[src/rtl/dbg_pkg.sv]
// dbg_pkg: shared state encoding, default parameters and latency-pipeline entry type for dbg_rd_port
package dbg_pkg;
  localparam int ADDR_W_DEF  = 8;
  localparam int DATA_W_DEF  = 16;
  localparam int N_CH_DEF    = 2;
  localparam int MEM_LAT_DEF = 1;
  localparam int LEN_W_DEF   = 2;
  // Channel index width sized for the largest supported channel count (8).
  localparam int CH_W        = 3;
  typedef enum logic {IDLE, BURST} state_t;
  typedef struct packed {
    logic            v;
    logic [CH_W-1:0] ch;
    logic            last;
  } pipe_t;
endpackage

[src/rtl/dbg_rr_arb.sv]
// dbg_rr_arb: N_CH round-robin arbiter; one-hot grant plus its index, pointer moves only on advance_i
//   clk, rst    : clock, synchronous active-high reset (channel 0 gets first priority)
//   req_i       : per-channel requests
//   advance_i   : grant was accepted this cycle
//   gnt_o/idx_o : one-hot grant and its binary index
module dbg_rr_arb import dbg_pkg::*; #(
  parameter int N_CH = N_CH_DEF
) (
  input  logic            clk,
  input  logic            rst,
  input  logic [N_CH-1:0] req_i,
  input  logic            advance_i,
  output logic [N_CH-1:0] gnt_o,
  output logic [CH_W-1:0] idx_o
);
  logic [CH_W-1:0] ptr_q, ptr_d;
  // Walk from the farthest candidate to the nearest so the channel right after ptr_q wins.
  always_comb begin
    gnt_o = '0;
    idx_o = '0;
    for (int k = N_CH; k >= 1; k--) begin
      if (req_i[(int'(ptr_q) + k) % N_CH]) begin
        gnt_o = '0;
        gnt_o[(int'(ptr_q) + k) % N_CH] = 1'b1;
        idx_o = CH_W'((int'(ptr_q) + k) % N_CH);
      end
    end
  end
  always_comb ptr_d = advance_i ? idx_o : ptr_q;
  always_ff @(posedge clk)
    if (rst) ptr_q <= CH_W'(N_CH - 1);
    else     ptr_q <= ptr_d;
endmodule

[src/rtl/dbg_rd_port.sv]
// dbg_rd_port: arbitrated burst reads of the CPU data memory through its shared read port, CPU first
//   req_valid/req_addr/req_len/req_ready : per-channel burst requests (len = words-1), one-hot grant
//   cpu_busy                             : CPU owns the memory port this cycle, stalls issue
//   mem_rd/mem_addr/mem_rdata            : memory read port, data returns MEM_LAT cycles after mem_rd
//   resp_valid/resp_data/resp_last       : one-hot response, shared data, end-of-burst marker
module dbg_rd_port import dbg_pkg::*; #(
  parameter int ADDR_W  = ADDR_W_DEF,
  parameter int DATA_W  = DATA_W_DEF,
  parameter int N_CH    = N_CH_DEF,
  parameter int MEM_LAT = MEM_LAT_DEF,
  parameter int LEN_W   = LEN_W_DEF
) (
  input  logic                   clk,
  input  logic                   ext_rst,
  input  logic [N_CH-1:0]        req_valid,
  input  logic [N_CH*ADDR_W-1:0] req_addr,
  input  logic [N_CH*LEN_W-1:0]  req_len,
  output logic [N_CH-1:0]        req_ready,
  input  logic                   cpu_busy,
  output logic                   mem_rd,
  output logic [ADDR_W-1:0]      mem_addr,
  input  logic [DATA_W-1:0]      mem_rdata,
  output logic [N_CH-1:0]        resp_valid,
  output logic [DATA_W-1:0]      resp_data,
  output logic                   resp_last
);
  state_t            state_q, state_d;
  logic [ADDR_W-1:0] cur_addr_q, cur_addr_d;
  logic [LEN_W-1:0]  remaining_q, remaining_d;
  logic [CH_W-1:0]   ch_q, ch_d;
  logic [N_CH-1:0]   gnt;
  logic [CH_W-1:0]   gnt_idx;
  logic              grant, issue;
  pipe_t             pipe_q [MEM_LAT];
  pipe_t             tail;
  assign grant = (state_q == IDLE) && |req_valid;
  assign issue = (state_q == BURST) && !cpu_busy;
  dbg_rr_arb #(.N_CH(N_CH)) u_arb (
    .clk       (clk),
    .rst       (ext_rst),
    .req_i     (req_valid),
    .advance_i (grant),
    .gnt_o     (gnt),
    .idx_o     (gnt_idx)
  );
  always_comb begin
    state_d     = state_q;
    cur_addr_d  = cur_addr_q;
    remaining_d = remaining_q;
    ch_d        = ch_q;
    if (grant) begin
      cur_addr_d  = req_addr[int'(gnt_idx)*ADDR_W +: ADDR_W];
      remaining_d = req_len[int'(gnt_idx)*LEN_W +: LEN_W];
      ch_d        = gnt_idx;
      state_d     = BURST;
    end
    if (issue) begin
      cur_addr_d  = cur_addr_q + ADDR_W'(1);
      remaining_d = remaining_q - LEN_W'(1);
      state_d     = (remaining_q == '0) ? IDLE : BURST;
    end
  end
  always_ff @(posedge clk)
    if (ext_rst) begin
      state_q     <= IDLE;
      cur_addr_q  <= '0;
      remaining_q <= '0;
      ch_q        <= '0;
    end else begin
      state_q     <= state_d;
      cur_addr_q  <= cur_addr_d;
      remaining_q <= remaining_d;
      ch_q        <= ch_d;
    end
  // Latency pipeline shifts every cycle; a stall simply inserts an empty slot.
  always_ff @(posedge clk)
    if (ext_rst) begin
      for (int i = 0; i < MEM_LAT; i++) pipe_q[i] <= '0;
    end else begin
      pipe_q[0] <= '{v: issue, ch: ch_q, last: remaining_q == '0};
      for (int i = 1; i < MEM_LAT; i++) pipe_q[i] <= pipe_q[i-1];
    end
  assign tail       = pipe_q[MEM_LAT-1];
  assign req_ready  = grant ? gnt : '0;
  assign mem_rd     = issue;
  assign mem_addr   = cur_addr_q;
  assign resp_valid = tail.v ? N_CH'(1) << tail.ch : '0;
  assign resp_data  = tail.v ? mem_rdata : '0;
  assign resp_last  = tail.v && tail.last;
endmodule

[config.mk]
export PLATFORM = ihp-sg13g2
export DESIGN_NAME = dbg_rd_port
export DESIGN_NICKNAME = d
export VERILOG_FILES = /design/src/rtl/dbg_pkg.sv /design/src/rtl/dbg_rr_arb.sv /design/src/rtl/dbg_rd_port.sv
export SDC_FILE = /design/constraint.sdc
export NUM_CORES = 1
export LEC_CHECK = 0
export BUFFER_PORTS_ARGS = -buffer_cell sg13g2_buf_2
export CAP_MARGIN = 25
export CORE_MARGIN = 24
export CORE_UTILIZATION = 48
export DETAILED_ROUTE_END_ITERATION = 10
export PLACE_DENSITY = 0.81
export SLEW_MARGIN = 10
export SYNTH_ARGS = -nofsm -noshare
export SYNTH_HDL_FRONTEND = slang
export SYNTH_HIERARCHICAL = 1
export SYNTH_SLANG_ARGS = --single-unit
[constraint.sdc]
create_clock -name clk -period 1.4 [get_ports clk]
set_input_delay 0.28 -clock clk [delete_from_list [all_inputs] [get_ports clk]]
set_output_delay 0.28 -clock clk [all_outputs]
set_load 0.05 [all_outputs]
Word-level counts from Yosys, hierarchy flattened
Memories as Yosys holds them, arrays and structs flattened. Index checks and enable logic that the tools add are counted.

Bits in writable memories: 5. Input bits: 41. Word-level logic and storage cells: 59. Register bits after elaboration: 15. Memories: 1.

Add/subtract/negate cells: 4. Shifts and indexed selects: 3. Magnitude comparators: 4. Bitwise logic cells: 3. Reduce and logical (&&, ||, !) cells: 10. Multiplexer cells: 29.

Memories: pipe_q (depth 1, width 5, rd ports 1, clocked after memory_dff 0, wr ports 1, line dbg_rd_port.sv:34) `pipe_t pipe_q [MEM_LAT];`.

Operator list (count): $mux W16 (1); $mux W8 (2); $shiftx A16 B7 Y8 (1); $mux W1 (15); $mux W2 (6); $add A8 B1 Y8 const B (1); $lt A2 B3 Y1 const B (2); $mux W3 (2); $logic_and A1 B1 Y1 (5); $mux W5 (1); $reduce_or A5 Y1 (1); $shiftx A4 B5 Y2 (1); $ge A2 B1 Y1 const B (2); $shl A1 B3 Y2 const A (1); $add A1 B1 Y1 const B (2); $and A1 B1 Y1 const A (2); $demux W1 S1 (2); $logic_not A2 Y1 (1); $reduce_bool A2 Y1 (1); $reduce_or A2 Y1 (1); $sub A2 B1 Y2 const B (1); $logic_not A1 Y1 (1); $not A1 Y1 (1).

Longest topological paths before layout
Gate-level depths: netlist of the first run.

Depth in word-level cells: 10. Mapped depth: 8.

Hierarchy
Netlist of the first run, hierarchy kept.

By module, submodules not included: dbg_rd_port (cells an instance 144, area an instance 2173.6 sq um, instances 1, seq. area each 930.8 sq um); dbg_rr_arb (cells an instance 14, area an instance 161.5 sq um, instances 1, seq. area each 49.0 sq um).

Worst setup path after synthesis of the first run
Ideal clock, no wire load.

Path type: input to register. Start point: in req_valid[0]. End point: reg cur_addr_q[7], in the netlist mem_addr[7]. Arrival: 1.015 ns. Path buffers: 2. Stages on the path: 8. Data required time: 1.274 ns. Setup slack: 0.259 ns. Cell sequence: nand2_2 > and2_1 > buf_1 > buf_2 > mux2_1 > and3_1 > o21ai_1 > a21oi_1.

Longest elaborated chain between the ends: 8. Elaborated cells on any way between the ends: 14. Those cells by class: shift: 1; mux: 10; reduce/logical: 3.

RTL lines: start: declaration (line dbg_rd_port.sv:15) `input logic [N_CH-1:0] req_valid,`; $mux W1 (not written as such) (3 in a row) (line dbg_rr_arb.sv:22) `if (req_i[(int'(ptr_q) + k) % N_CH]) begin`; $mux W3 (line dbg_rr_arb.sv:22); $mux W3 * (line dbg_rr_arb.sv:22); net gnt_idx[0] (line dbg_rd_port.sv:32) `logic [CH_W-1:0] gnt_idx;`; $shiftx A16 B7 Y8 * (line dbg_rd_port.sv:52) `cur_addr_d = req_addr[int'(gnt_idx)*ADDR_W +: ADDR_W];`; $mux W8 * (line dbg_rd_port.sv:51) `if (grant) begin`; $mux W8 * (line dbg_rd_port.sv:57) `if (issue) begin`; end signal: assignment (line dbg_rd_port.sv:71) `cur_addr_q <= cur_addr_d;`; end: declaration (line dbg_rd_port.sv:28) `logic [ADDR_W-1:0] cur_addr_q, cur_addr_d;`.

The timed path passes the listed nets; every way through them passes the cells marked *. The select of a mux whose other input is x is not followed. A chain may end at the register's enable or synchronous reset.

Final worst setup path of the first run
Start point: reg state_q. End point: out req_ready[1].

Longest elaborated chain between the ends: 3.

RTL lines: start: declaration (line dbg_rd_port.sv:27) `state_t state_q, state_d;`; start signal: assignment (line dbg_rd_port.sv:70) `state_q <= state_d;`; $not A1 Y1 (line dbg_rd_port.sv:36) `assign grant = (state_q == IDLE) && |req_valid;`; $logic_and A1 B1 Y1 (line dbg_rd_port.sv:36); net grant (line dbg_rd_port.sv:33) `logic grant, issue;`; $mux W2 (line dbg_rd_port.sv:84) `assign req_ready = grant ? gnt : '0;`; end: declaration (line dbg_rd_port.sv:18) `output logic [N_CH-1:0] req_ready,`.

The timed path passes the listed nets, and every way through them passes these cells.

==> results by group, run 1 <==
Worst setup path
  • Setup crit end kind: output port
  • Reg-to-reg startpoint: mem_addr[1]
  • Crit start category: flip-flop
  • Flop2flop setup slack: 0.31 ns
  • R2R depth: 4
  • Reg2reg end: mem_addr[6]
  • Crit-path max FO: 8
  • Worst Path Required: 1.12 ns
  • Data arrival time of the critical path: 0.96 ns
  • Critical path class: reg2out

Hold path
  • Worst Hold Launch: ch_q[1]
  • Hold worst-path end: pipe_q[0][2]
  • Worst hold-check path type: reg2reg
  • Hold Path Depth: 1

Floorplanning
  • Site row count: 17
  • Die Area: 13,900 um2
  • Die height: 118 um
  • Core area: 4470 um2
  • Die width: 118 um
  • Initial Utilization: 52.2%
  • Top-Level Pins: 71
  • Well-Tap Cells: 0

Global routing
  • Initial antenna violation count: 0
  • GRT overflow: 0
  • Total track usage: 5.96%
  • Largest net degree at the start of global routing: 9
  • Vias in the first global route: 1,279
  • Global-route wire length before repair: 8.96 mm

Placement
  • Routability cong.: 0.623
  • Post-DP HPWL: 5.14 mm
  • I/O Buffers: 70
  • Placed Cells: 245
  • DP Area: 3080 um2

Timing
  • Max Clk Rate: 808 MHz
  • Unrepaired setup endpoints after global routing: false
  • Final Hold Fails: 0
  • Worst slew margin: 84.1%
  • Final Cycle Share: 88.5%
  • Worst Clk Skew: 0.00374 ns
  • Setup TNS Final: 0 ns
  • Final-report setup violation count: 0
  • Pins Over Slew Limit: 0
  • Tmin final: 1.24 ns
  • Max-fanout violation count: 0
  • Worst-margin pin slew: 0.400 ns

Outcome
  • Status: completed

Finish
  • Share of cells above drive strength 1: 31.6%
  • Util after Layout: 70.5%
  • N_diodes: 0
  • Finished Layout Cells: 250
  • Final net count: 293
  • Area growth, synth to finish: 35.1%
  • Final instance area: 3160 um2

Detailed routing
  • Post-DRT Antenna Nets: 0
  • DR WL/cell: 23.9 um
  • WL Metal4: 153 um
  • # DRC: 0
  • Vias per cell: 5.23
  • Vias: 1,308
  • Iter 0 DRT Violations: 102
  • WL final: 5.98 mm
  • Metal3 routed WL: 3.01 mm
  • Drt pass-1 iters: 4
  • Metal2 wire length: 2.82 mm

CTS
  • Post_cts resized: 0
  • Clk buf depth: 2
  • CTS tree: done
  • CTS buffer count: 5
  • Post-CTS Setup Bufs: 0
  • Clock Pin Slew Worst Setup and Hold Paths: 0.04 ns
  • H-tree levels: 2
  • Clock sinks: 20
  • Later-pin clock latency in the skew report: 0.19 ns
  • Hold-fix buffers, CTS: 0
  • Clk root buf: buf_4

Yosys
  • Yosys cell types: 29
  • Cell count after synthesis: 158
  • Seq/Total Area, Yosys: 42.0%
  • Mapped Avg Cell Area: 14.8 um2
  • Synth Register Bits: 20
  • Synthesized cell area: 2340 um2
  • Ys Warns: 4

Power
  • LEAKAGE: 97.2 nW
  • PD cells: 417 nW/um2
  • Peak supply drop: 3.27 mV

Run
  • Max_cap viols: 0
-- routing by layer --
metal | global-route usage, % | share of wire, %
Metal2 | 13.9 | 47
Metal3 | 10.3 | 50
Metal4 | 0 | 2.6
Metal5 | 0 | 0
-- final cells by class --
class | count | area [um2]
flip-flops and latches | 20 | 980
fillers | 234 | 1320
inverters | 8 | 45.4
tie cells | 22 | 160
repair buffers | 79 | 702
multi-input cells | 116 | 1200
clock buffers | 5 | 72.6
-- sequential cells by signal, indices dropped and copies added (netlist names) --
signal and cells:
mem_addr 8, pipe_q 5, ch_q 3, remaining_q 2
state_q 1, u_arb/ptr_q 1
-- worst max path at each step --
stage / from / end / slack, ns
floorplan: req_valid[0] / mem_addr[7] / 0.26
global placement: req_valid[0] / mem_addr[0] / 0.19
detailed placement: req_valid[0] / remaining_q[0] / 0.16
CTS: state_q / req_ready[1] / 0.15
global route: state_q / req_ready[1] / 0.08
finish: state_q / req_ready[1] / 0.16
-- cells in the mapped netlist --
cell type	number	area, um2
and2_1	24	218
dfrbpq_1	20	980
nand2_1	14	102
mux2_1	12	218
nor2_1	9	65.3
nor3_1	8	72.6
buf_1	7	50.8
inv_1	7	38.1
nand3_1	7	63.5
a21oi_1	6	54.4
a221oi_1	6	87.1
o21ai_1	6	54.4
nor2b_1	5	45.4
buf_2	3	27.2
nand4_1	3	32.7
a21o_1	2	25.4
a22oi_1	2	21.7
and3_1	2	25.4
nand2b_1	2	18.1
nor4_1	2	21.8
or2_1	2	18.1
tiehi	2	14.5
a21oi_2	1	14.5
and4_1	1	14.5
buf_4	1	14.5
inv_2	1	7.26
nand2_2	1	10.9
nand3b_1	1	12.7
tielo	1	7.26
-- layout by cell type, fill, tap and decap left out, drive strengths merged --
cell type	n
o21ai	6
a221oi	6
nand3b	1
nand2	15
or2	2
nor2b	5
nor4	2
and3	2
and4	1
dfrbpq	20
a21oi	7
and2	24
inv	8
a22oi	2
nand2b	2
nand4	3
mux2	12
a21o	2
buf	84
nor3	8
nor2	9
tielo	2
tiehi	20
nand3	7
-- power by group --
| part | total (W) | internal (W) | switching [W] |
|---|---|---|---|
| logic | 0.000234 | 0.0000992 | 0.000135 |
| clock network | 0.000258 | 0.000131 | 0.000127 |
| registers | 0.000825 | 0.000808 | 0.0000164 |
| total | 0.00132 | 0.00104 | 0.000278 |
-- worst max-delay path, stage by stage, from the launching register on --
cell and delay, ns:
dfrbpq_1 0.24, or2_1 0.14, inv_1 0.12, and2_1 0.12, buf_2 0.14
-- through the flow --
| stage | hold WS (ns) | power [W] | setup slack [ns] |
|---|---|---|---|
| after detailed placement | 0.266 | 0.00107 | 0.161 |
| after global placement | 0.260 | 0.00106 | 0.189 |
| final | 0.279 | 0.00132 | 0.162 |
| after CTS | 0.282 | 0.00132 | 0.154 |
| after floorplan | 0.257 | 0.000986 | 0.259 |
| after global routing | 0.280 | 0.00137 | 0.0800 |
-- kinds of logic after synthesis --
logic type | share of synthesized area [%]
and+or+nand+nor | 30.8
AOI/OAI and AO/OA | 11.0
DFF | 42.0
buffers and inverters | 5.91
muxes | 9.32
other | 0.932
No activity file was read; power rests on OpenSTA's default activity.
==> run 2: changes to the inputs <==
--- a/config.mk
+++ b/config.mk
@@ -10,6 +10,7 @@
 export CORE_MARGIN = 24
 export CORE_UTILIZATION = 48
 export DETAILED_ROUTE_END_ITERATION = 10
+export MAX_ROUTING_LAYER = Metal4
 export PLACE_DENSITY = 0.81
 export SLEW_MARGIN = 10
 export SYNTH_ARGS = -nofsm -noshare
==> run 2 against run 1 <==
- non-clock buffer count is the same
- core utilization is the same
- combinational power barely moved
- worst setup slack got worse by 0.0064 ns
- clock-buffer cell count stayed put
- routed wire length grew 0.59%
- critical path depth unchanged
- largest cell class unchanged
==> results by group, run 2 (synthesized netlist as in run 1, its figures left out) <==
Global routing
  • Vias in the first global route: 1,290 (+0.86%)
  • Largest net degree at the start of global routing: 9 (unchanged)
  • Global-route wire length before repair: 8.99 mm (+0.32%)
  • Total track usage: 8.30% (+2.3 points)
  • Initial antenna violation count: 0 (unchanged)
  • GRT overflow: 0 (unchanged)

Detailed routing
  • Iter 0 DRT Violations: 68 (-33%)
  • WL final: 6.01 mm (+0.59%)
  • DR WL/cell: 24.1 um (+0.59%)
  • Drt pass-1 iters: 4 (unchanged)
  • Vias per cell: 5.26 (+0.54%)
  • Post-DRT Antenna Nets: 0 (unchanged)
  • Vias: 1,315 (+0.54%)
  • # DRC: 0 (unchanged)

Worst setup path
  • Data arrival time of the critical path: 0.96 ns (about the same)
  • R2R depth: 4 (unchanged)
  • Reg-to-reg startpoint: mem_addr[1]
  • Worst Path Required: 1.12 ns (about the same)
  • Setup crit end kind: output port
  • Critical path class: reg2out
  • Crit-path max FO: 8 (unchanged)
  • Flop2flop setup slack: 0.32 ns (about the same)
  • Reg2reg end: mem_addr[6]
  • Crit start category: flip-flop

CTS
  • Clk buf depth: 2 (unchanged)
  • Post_cts resized: 0 (unchanged)
  • CTS buffer count: 5 (unchanged)
  • CTS tree: done
  • Later-pin clock latency in the skew report: 0.19 ns (about the same)
  • Clock sinks: 20 (unchanged)
  • Hold-fix buffers, CTS: 0 (unchanged)
  • Post-CTS Setup Bufs: 0 (unchanged)
  • Clk root buf: buf_4
  • Clock Pin Slew Worst Setup and Hold Paths: 0.04 ns (about the same)
  • H-tree levels: 2 (unchanged)

Timing
  • Worst slew margin: 84.4% (+0.38 points)
  • Final-report setup violation count: 0 (unchanged)
  • Worst-margin pin slew: 0.390 ns (-0.00942 ns)
  • Max-fanout violation count: 0 (unchanged)
  • Setup TNS Final: 0 ns (unchanged)
  • Worst Clk Skew: 0.00471 ns (+0.000968 ns)
  • Unrepaired setup endpoints after global routing: false
  • Final Cycle Share: 88.9% (+0.46 points)
  • Pins Over Slew Limit: 0 (unchanged)
  • Tmin final: 1.24 ns (+0.00640 ns)
  • Hold WS: 0.281 ns (+0.00161 ns)
  • Max Clk Rate: 803 MHz (-0.51%)
  • Final Hold Fails: 0 (unchanged)

Placement
  • DP Area: 3080 um2 (unchanged)
  • I/O Buffers: 70 (unchanged)
  • Routability cong.: 0.784 (+26%)
  • Post-DP HPWL: 5.14 mm (unchanged)

Finish
  • Share of cells above drive strength 1: 31.6% (unchanged)
  • Area growth, synth to finish: 35.1% (unchanged)
  • Most frequent cells in the layout: 71 x buf_2, 24 x and2_1, 20 x dfrbpq_1, 20 x tiehi, 14 x nand2_1
  • Final net count: 293 (unchanged)
  • Final instance area: 3160 um2 (unchanged)
  • Max reg flops: 8 (unchanged)
  • Commonest non-fill, non-tap cell in the layout: buf_2
  • N_diodes: 0 (unchanged)

Hold path
  • Worst Hold Launch: ch_q[1]
  • Hold worst-path end: pipe_q[0][2]
  • Worst hold-check path type: reg2reg
  • Hold Path Depth: 1 (unchanged)

Floorplanning
  • Well-Tap Cells: 0 (unchanged)
  • Site row count: 17 (unchanged)
  • Die height: 118 um (unchanged)
  • Core area: 4470 um2 (unchanged)
  • Die width: 118 um (unchanged)
  • Die Area: 13,900 um2 (unchanged)
  • Top-Level Pins: 71 (unchanged)
  • Initial Utilization: 52.2% (unchanged)

Run
  • Max_cap viols: 0 (unchanged)

Outcome
  • Status: completed

Power
  • Peak supply drop: 3.27 mV (about the same)
  • PD cells: 418 nW/um2 (+0.23%)
  • LEAKAGE: 97.2 nW (unchanged)
==> run 2: metrics by stage <==
step / power (W) / std cells / utilization [%] / setup WS [ns]
2_1_floorplan: 0.000986 / 177 / - / 0.259
3_3_place_gp: 0.00106 / 245 / 68.9 / 0.189
3_5_place_dp: 0.00107 / 245 / 68.9 / 0.161
4_1_cts: 0.00132 / 250 / 70.5 / 0.154
5_1_grt: 0.00137 / 250 / 70.5 / 0.0816
6_report: 0.00132 / 250 / 70.5 / 0.155
==> run 2: how the worst max path moves through the flow <==
stage	end	cells past startpoint	startpoint	slack, ns
2_1_floorplan	mem_addr[7]	8	req_valid[0]	0.26
3_3_place_gp	mem_addr[0]	7	req_valid[0]	0.19
3_5_place_dp	remaining_q[0]	7	req_valid[0]	0.16
4_1_cts	req_ready[1]	4	state_q	0.15
5_1_grt	req_ready[1]	4	state_q	0.08
6_report	req_ready[1]	4	state_q	0.16
==> run 2: cell type report <==
cell class,instances,area [um2]
tie cells,22,160
fillers,234,1320
multi-input cells,116,1200
clock buffers,5,72.6
inverters,8,45.4
flip-flops and latches,20,980
repair buffers,79,702
==> run 2: worst max-delay path, cell delays in order, from the launching register on <==
cell and delay (ns):
dfrbpq_1 0.24, or2_1 0.14, inv_1 0.13, and2_1 0.13, buf_2 0.14
==> run 2: metal layers <==
layer	global-route usage, %	share of wire (%)	wire, um
Metal2	14.1	49	2950
Metal3	10.2	50	2990
Metal4	0	1.2	72
Metal5	-	0	0
==> run 2: power breakdown <==
group / switching [W] / internal [W] / total, W
logic: 0.000136 / 0.0000992 / 0.000235
clock network: 0.000129 / 0.000131 / 0.000260
registers: 0.0000163 / 0.000808 / 0.000824
